File: config.mk
export PLATFORM = asap7
export DESIGN_NAME = mux_4ch_rr_sched
export DESIGN_NICKNAME = d
export VERILOG_FILES = /design/src/rtl/mux_4ch_rr_sched.sv
export SDC_FILE = /design/constraint.sdc
export NUM_CORES = 1
export LEC_CHECK = 0
export BUFFER_PORTS_ARGS = -buffer_cell BUFx2_ASAP7_75t_R
export CAP_MARGIN = 20
export CORE_UTILIZATION = 50
export CORNER = TC
export CTS_CLUSTER_SIZE = 28
export DETAILED_ROUTE_END_ITERATION = 8
export GPL_ROUTABILITY_DRIVEN = 0
export PLACE_DENSITY = 0.76
export SETUP_SLACK_MARGIN = 30.0
export SYNTH_ARGS = -nofsm -noshare
export SYNTH_HDL_FRONTEND = slang
export SYNTH_SLANG_ARGS = --single-unit
export TNS_END_PERCENT = 50
File: constraint.sdc
# times in ps, capacitances in fF
create_clock -name clk -period 226 [get_ports clk]
set_input_delay 45.2 -clock clk [delete_from_list [all_inputs] [get_ports clk]]
set_output_delay 45.2 -clock clk [all_outputs]
set_load 5 [all_outputs]
File: src/rtl/mux_4ch_rr_sched.sv
// mux_4ch_rr_sched
//   Shares one mux_4ch datapath among four sample sources. A source is
//   granted for a burst of BURST_LEN samples. The scheduler drives the mux
//   select, the per-beat transfer strobe, and a valid/last pair that lines up
//   with the mux's one-cycle registered output.
//
// Build option:
//   MUX_SCHED_FIXED_PRI_EN - when defined, arbitration uses fixed priority
//   (req[0] highest) and there is no round-robin pointer. When undefined
//   (the default), arbitration is round-robin.
//
// Ports:
//   clk          clock; all state updates on the rising edge
//   rst_n        asynchronous active-low reset
//   req[3:0]     per-source request; held high for the whole burst
//   dn_ready     downstream accepts a sample this cycle
//   gnt[3:0]     registered one-hot grant; 0 when idle
//   sel[1:0]     registered mux select; holds its last value when idle
//   xfer         combinational; the granted sample is consumed this cycle
//   out_vld      registered xfer; qualifies the mux output
//   out_last     registered; high with out_vld on the final beat of a burst
//   burst_abort  registered one-cycle pulse; the owner dropped req mid-burst
//   dbg_state_o  current FSM state (0 = IDLE, 1 = BURST)
//
// Handshake: a beat transfers in any BURST cycle where req[owner] and
// dn_ready are both high (xfer). There is no back-pressure into the source
// beyond dn_ready; the source must keep req high until its burst ends.

module mux_4ch_rr_sched #(
    parameter int BURST_LEN = 16,
    parameter int CNT_W     = 4
) (
    input  logic       clk,
    input  logic       rst_n,
    input  logic [3:0] req,
    input  logic       dn_ready,
    output logic [3:0] gnt,
    output logic [1:0] sel,
    output logic       xfer,
    output logic       out_vld,
    output logic       out_last,
    output logic       burst_abort,
    output logic       dbg_state_o
);

    typedef enum logic {
        S_IDLE  = 1'b0,
        S_BURST = 1'b1
    } state_t;

    localparam logic [CNT_W-1:0] LAST_BEAT = CNT_W'(BURST_LEN - 1);

    state_t           state_q, state_d;
    logic [3:0]       gnt_q, gnt_d;
    logic [1:0]       sel_q, sel_d;
    logic [CNT_W-1:0] beat_q, beat_d;
    logic             vld_q, vld_d;
    logic             last_q, last_d;
    logic             abort_q, abort_d;
    logic             xfer_c;
    logic             take_grant;

    logic [1:0]       arb_start;
    logic [1:0]       arb_cand;
    logic [1:0]       arb_win;
    logic             arb_found;

`ifdef MUX_SCHED_FIXED_PRI_EN
    assign arb_start = 2'd0;
`else
    logic [1:0] rr_ptr_q;

    // The pointer always sits one past the last winner, so a re-arbitration
    // at the end of a burst naturally starts at owner+1.
    always_ff @(posedge clk or negedge rst_n) begin
        if (!rst_n) begin
            rr_ptr_q <= 2'd0;
        end else if (take_grant) begin
            rr_ptr_q <= arb_win + 2'd1;
        end
    end

    assign arb_start = rr_ptr_q;
`endif

    // First set request found scanning upward from arb_start, wrapping 3->0.
    always_comb begin
        arb_found = 1'b0;
        arb_win   = 2'd0;
        arb_cand  = 2'd0;
        for (int k = 0; k < 4; k++) begin
            arb_cand = arb_start + 2'(k);
            if (!arb_found && req[arb_cand]) begin
                arb_found = 1'b1;
                arb_win   = arb_cand;
            end
        end
    end

    always_comb begin
        state_d    = state_q;
        gnt_d      = gnt_q;
        sel_d      = sel_q;
        beat_d     = beat_q;
        vld_d      = 1'b0;
        last_d     = 1'b0;
        abort_d    = 1'b0;
        xfer_c     = 1'b0;
        take_grant = 1'b0;

        case (state_q)
            S_IDLE: begin
                if (arb_found) begin
                    take_grant = 1'b1;
                end
            end
            S_BURST: begin
                // Losing the owner's request wins over any transfer.
                if (!req[sel_q]) begin
                    abort_d = 1'b1;
                    gnt_d   = 4'b0000;
                    state_d = S_IDLE;
                end else if (dn_ready) begin
                    xfer_c = 1'b1;
                    vld_d  = 1'b1;
                    if (beat_q == LAST_BEAT) begin
                        last_d = 1'b1;
                        // Back-to-back grant with no idle bubble if anyone asks.
                        if (arb_found) begin
                            take_grant = 1'b1;
                        end else begin
                            gnt_d   = 4'b0000;
                            state_d = S_IDLE;
                        end
                    end else begin
                        beat_d = beat_q + 1'b1;
                    end
                end
            end
            default: begin
                gnt_d   = 4'b0000;
                state_d = S_IDLE;
            end
        endcase

        if (take_grant) begin
            state_d = S_BURST;
            sel_d   = arb_win;
            gnt_d   = 4'b0001 << arb_win;
            beat_d  = '0;
        end
    end

    always_ff @(posedge clk or negedge rst_n) begin
        if (!rst_n) begin
            state_q <= S_IDLE;
            gnt_q   <= 4'b0000;
            sel_q   <= 2'd0;
            beat_q  <= '0;
            vld_q   <= 1'b0;
            last_q  <= 1'b0;
            abort_q <= 1'b0;
        end else begin
            state_q <= state_d;
            gnt_q   <= gnt_d;
            sel_q   <= sel_d;
            beat_q  <= beat_d;
            vld_q   <= vld_d;
            last_q  <= last_d;
            abort_q <= abort_d;
        end
    end

    assign gnt         = gnt_q;
    assign sel         = sel_q;
    assign xfer        = xfer_c;
    assign out_vld     = vld_q;
    assign out_last    = last_q;
    assign burst_abort = abort_q;
    assign dbg_state_o = state_q;

endmodule
; ---- After elaboration in Yosys (flattened, before gate mapping)
; Index checks and enable logic that the tools add are counted.
[totals]
register_bits = 16
latchBits = 0
mem_bits_rw = 0
rom_bits = 0
input_bits = 7
output_inout_bits = 11
word_cells = 84
mem_count = 0
[classes]
addsub = 5
multipliers = 0
n_div = 0
order_cmp = 5
eq_ne = 5
n_shift = 1
mux = 48
n_bitwise = 1
reduce_logical = 11
[op_table]
columns = op, count
row1 = 4-bit two-way mux, 11
row2 = 1-bit two-way mux, 27
row3 = "2-bit by 3-bit less-than comparator with 1-bit output, second input constant", 5
row4 = 1-bit binary-select mux with 2-bit select, 5
row5 = 2-bit two-way mux, 4
row6 = 4-bit AND reduction, 2
row7 = "3-bit != test, second input constant", 2
row8 = 2-bit nonzero test, 3
row9 = "2-bit by 1-bit adder with 2-bit output, second input constant", 2
row10 = "2-bit adder, second input constant", 2
row11 = "4-bit by 1-bit adder with 4-bit output, second input constant", 1
row12 = "4-bit == test, second input constant", 1
row13 = "1-bit by 2-bit left shift with 4-bit output, first input constant", 1
row14 = 1-bit logical AND, 3
row15 = 1-bit zero test, 3
row16 = "3-bit by 2-bit != test with 1-bit output, second input constant", 1
row17 = "2-bit != test, second input constant", 1
row18 = 1-bit one-hot mux with 2 select lines, 1
row19 = 1-bit inverter, 1

; ---- Logic depth before layout (Yosys ltp)
[logic_depth]
word_depth = 19
depth_mapped = 6

; ---- Least setup slack after synthesis
; Ideal clock, no wire load.
[synth_timing]
kind = register to register
start = reg state_q (netlist: dbg_state_o)
end = reg beat_q[2]
setup_time_ps = 8.5
t_arrival_ps = 250.8
slack_ps = -33.3
path_stages_with_launch = 6
path_cell_list = DFFASRHQNx1 > INVx1 > NAND2x2 > OR3x2 > OR2x2 > AO33x2
[synth_via]
elab_chain_len = 4
word_cells_on_any_way = 8
cone_classes = eq/ne: 1 / mux: 2 / bitwise: 1 / reduce/logical: 4
[synth_rtl]
columns = item, line_no
row1 = from (decl), 53  ; state_t state_q, state_d;
row2 = from (signal assigned), 164  ; state_q <= state_d;
row3 = 1-bit inverter, n/a
row4 = 1-bit one-hot mux with 2 select lines, 111  ; case (state_q)
row5 = 2-bit != test (no line) or 2-bit nonzero test (tied branches), n/a
row6 = 4-bit AND reduction (no line), n/a
row7 = to (signal assigned), 167  ; beat_q <= beat_d;
row8 = to (decl), 56  ; logic [CNT_W-1:0] beat_q, beat_d;
; Several ways; a longest one is shown, not always the timed one.
; A chain may end at the register's enable or synchronous reset.

; ---- Final worst setup path
[layout_timing]
start = reg sel_q[1] (netlist: sel[1])
end = out xfer
[layout_via]
elab_chain_len = 4
[layout_rtl]
columns = item, line_no
row1 = from (decl), 55  ; logic [1:0] sel_q, sel_d;
row2 = from (signal assigned), 166  ; sel_q <= sel_d;
row3 = 1-bit binary-select mux with 2-bit select, 119  ; if (!req[sel_q]) begin
row4 = 1-bit two-way mux (not written as such), 119
row5 = 1-bit two-way mux, 119
row6 = 1-bit two-way mux, 111
row7 = to (decl), 39  ; output logic xfer,
; No other way between the ends. The select of a mux whose other input is x is not followed.

==> flow_metrics.py <==
metrics = {
    "die": {
        "ios": 18,
        "rows": 19,
        "core_sq_um": 27.15,
        "initial_core_util": 0.5210,
        "fp.dieH_um": 7.318,
        "design.die.area_sq_um": 53.55,
        "die_w_um": 7.318,
    },
    "sta": {
        "hold_violations": 0,
        "worst_pin_slew_ps": 67.27,
        "min_period_ps": 289.2,
        "fmax_mhz": 3458,
        "worst_slack_ps": -63.20,
        "final.period_utilization": 1.280,
        "fin_worst_skew_ps": 3.936,
        "rsz0062_at_grt": "yes",
        "slew_headroom": 0.7898,
        "setup_violations": 17,
        "maxSlewViolCount": 0,
        "whs_ps": 1.136,
    },
    "detailed_routing": {
        "dr.pass1.iters": 4,
        "ant_nets": 0,
        "viasPerCell": 5.923,
        "first_iter_violations": 41,
        "routed_wirelength_um": 303,
        "num_vias": 1155,
        "avgRoutedWirePerCell_um": 1.554,
        "drc": 0,
    },
    "power_and_ir_drop": {
        "intPower_mw": 0.3678,
        "power_density_mw_per_mm2": 30300,
        "ir_worst_vdd_v": 0.01372,
        "p_clk_frac": 0.088,
        "switching_share": 0.4111,
        "power_frac_seq": 0.247,
        "p_leak_nw": 15.62,
        "p_sw_mw": 0.2568,
        "p_comb_frac": 0.665,
    },
    "clocking": {
        "cts.clk_slew.worst_paths_ps": 29,
        "cts-htree-levels": 1,
        "clockBufferDepth": 2,
        "cts_buffers": 3,
        "insertion_delay_ps": 45,
        "hold_buffers": 0,
        "cts-root-buf": "BUFx2",
        "clock_sinks": 16,
        "cts_tree": "done",
    },
    "cells_and_area": {
        "antenna_cells": 0,
        "design_area_sq_um": 20.62,
        "instances_no_fill": 195,
        "finish.utilization": 0.7594,
        "fin_nets": 165,
        "drive_gt1_frac": 0.5414,
        "area_growth_pct": 45.77,
        "nFillCells": 139,
    },
    "logic_synthesis": {
        "yosys_most_used_dff": "DFFASRHQNx1",
        "synth_compound_area_frac": 0.3041,
        "synth_comb_area_leader": "compound AO/OA/AOI/OAI gates",
        "post_synth_num_cell_types": 33,
        "synth_seq_cells": 16,
        "syn_area_sq_um": 14.14,
        "synth-xor-area-share": 0.01134,
        "avgSynthCellArea_sq_um": 0.1505,
        "syn_inst": 94,
        "yosysSeqAreaShare": 0.4289,
        "async_flop_share": 1.000,
        "synth_warnings": 1,
        "synthSimpleGateAreaFrac": 0.1722,
        "synthAdderAreaFrac": 0,
    },
    "worst_setup_path": {
        "startpoint_type": "register",
        "cp.required_ps": 181,
        "path_max_fanout": 3,
        "startpoint": "sel[1]",
        "r2r_start": "sel[1]",
        "ff2ff_path_depth": 7,
        "crit_end": "xfer",
        "rrSetupSlack_ps": -45,
        "crit_type": "register to primary output",
        "cp_data_arrival_time_ps": 244,
        "r2r-end": "beat_q[2]",
        "end_kind": "primary output",
    },
    "grt": {
        "grt_pass1_vias": 1077,
        "grt_max_degree": 17,
        "grt_pass1_wl_um": 484,
        "overflow": 0,
        "grt_usage": 0.07469,
    },
    "status": {
        "violations": "setup timing",
        "status": "complete, but fails checks",
    },
    "min_path": {
        "min-delay-path-class": "input port to async pin",
    },
    "place": {
        "post-place-ws_ps": -28.95,
        "numPortBuffers": 17,
        "post_dp_cell_area_sq_um": 18.79,
        "hpwl_um": 215.4,
        "placed_cells": 182,
    },
    "run": {
        "drv_cap": 0,
    },
}
-- cells in the mapped netlist (2+ instances only) --
master | count | area (sq um)
INVx1 | 18 | 0.7873
DFFASRHQNx1 | 16 | 6.065
OA21x2 | 7 | 0.7144
AND2x2 | 5 | 0.4374
OAI22x1 | 4 | 0.5832
NAND2x1 | 3 | 0.2624
OR3x1 | 3 | 0.2624
AND3x1 | 2 | 0.1750
AO211x2 | 2 | 0.4666
AO21x1 | 2 | 0.1750
AO221x2 | 2 | 0.3208
AOI211x1 | 2 | 0.3499
INVx2 | 2 | 0.1166
NAND2x2 | 2 | 0.2916
NOR2x1 | 2 | 0.1750
OA211x2 | 2 | 0.2333
OA31x2 | 2 | 0.4374
OAI21x1 | 2 | 0.2333
OR2x2 | 2 | 0.1750
-- worst min path at each step --
| stage | to | depth (start not counted) | slack (ps) |
|---|---|---|---|
| after floorplan | arb_start[0] | 0 | 24 |
| after global placement | out_last | 1 | 55 |
| after global routing | gnt[3] | 1 | 0.2 |
| after detailed placement | out_vld | 1 | 56 |
| final | sel[0] | 1 | 1 |
| after CTS | gnt[2] | 1 | 2 |
-- cell families (layout without fill, tap and decap cells) --
group / Yosys count / after routing
AOI/OAI and AO/OA: 30 / 30
and+or+nand+nor: 24 / 24
buffers and inverters: 22 / 70
DFF: 16 / 16
other: 1 / 16
xor gates and xnor gates: 1 / 1
-- timing repair --
item                                    in CTS  in global routing
pin swaps                                   12                  5
endpoints found under the setup margin      24                 24
setup buffers                                6                  3
gates resized for setup                     20                  2
-- per-layer routing --
layer  routed length [um]  part of all wire  global-route usage
M3                    160              0.53              0.1677
M5                     11             0.036             0.03073
M4                     27             0.089             0.01868
M2                    105              0.35              0.1452
M7                      0                 0                   0
M6                      0                 0                   0
-- flip-flops by register name, summed over array words and instances, names as in the netlist --
name,cells
beat_q,4
out_vld,1
sel,2
dbg_state_o,1
burst_abort,1
gnt,4
arb_start,2
out_last,1
-- power groups by stage --
stage	Sequential, mW	Combinational [mW]	Clock, mW
final	0.154	0.415	0.0552
after global routing	0.156	0.428	0.0582
after CTS	0.154	0.396	0.0554
after detailed placement	0.157	0.345	0
after global placement	0.156	0.340	0
after floorplan	0.156	0.246	0
-- per-stage QoR --
stage / power (mW) / setup TNS [ps]
global placement: 0.4962 / -204.4
finish: 0.6246 / -456.9
detailed placement: 0.5023 / -248.2
floorplan: 0.4019 / -163.0
global route: 0.6422 / -540.4
CTS: 0.6052 / -321.5
-- layout by cell type, fill, tap and decap left out, types with 2 or more instances in the layout --
master / n
OA211x2: 2
BUFx3: 26
OR3x1: 3
NAND2x2: 3
NAND2x1: 2
BUFx6f: 10
OAI22x1: 4
BUFx2: 12
OAI21x1: 2
AND2x2: 5
AND3x1: 2
AO21x1: 2
AOI211x1: 2
INVx1: 17
OA31x2: 2
NOR2x1: 2
TIEHIx1: 16
DFFASRHQNx1: 16
OR2x2: 2
AO221x2: 2
OA21x2: 7
INVx2: 3
AO211x2: 2
-- critical path, cell delays in order (launching register included) --
cell and delay [ps]:
DFFASRHQNx1 79, AND2x2 30, AOI211x1 15, OR3x2 43, INVx2 12, BUFx6f 19
-- cell type report --
type                            instances  area (sq um)  share of cell area
Tie cell                               16        0.6998             0.03395
Clock buffer                            4        0.3937             0.01909
Inverter                               21         1.006             0.04880
Tap cell                               38         1.108             0.05375
Multi-Input combinational cell         55         6.955              0.3373
Sequential cell                        16         6.065              0.2942
Timing Repair Buffer                   45         4.389              0.2129
Note: power is estimated with default switching activity, not from simulation.
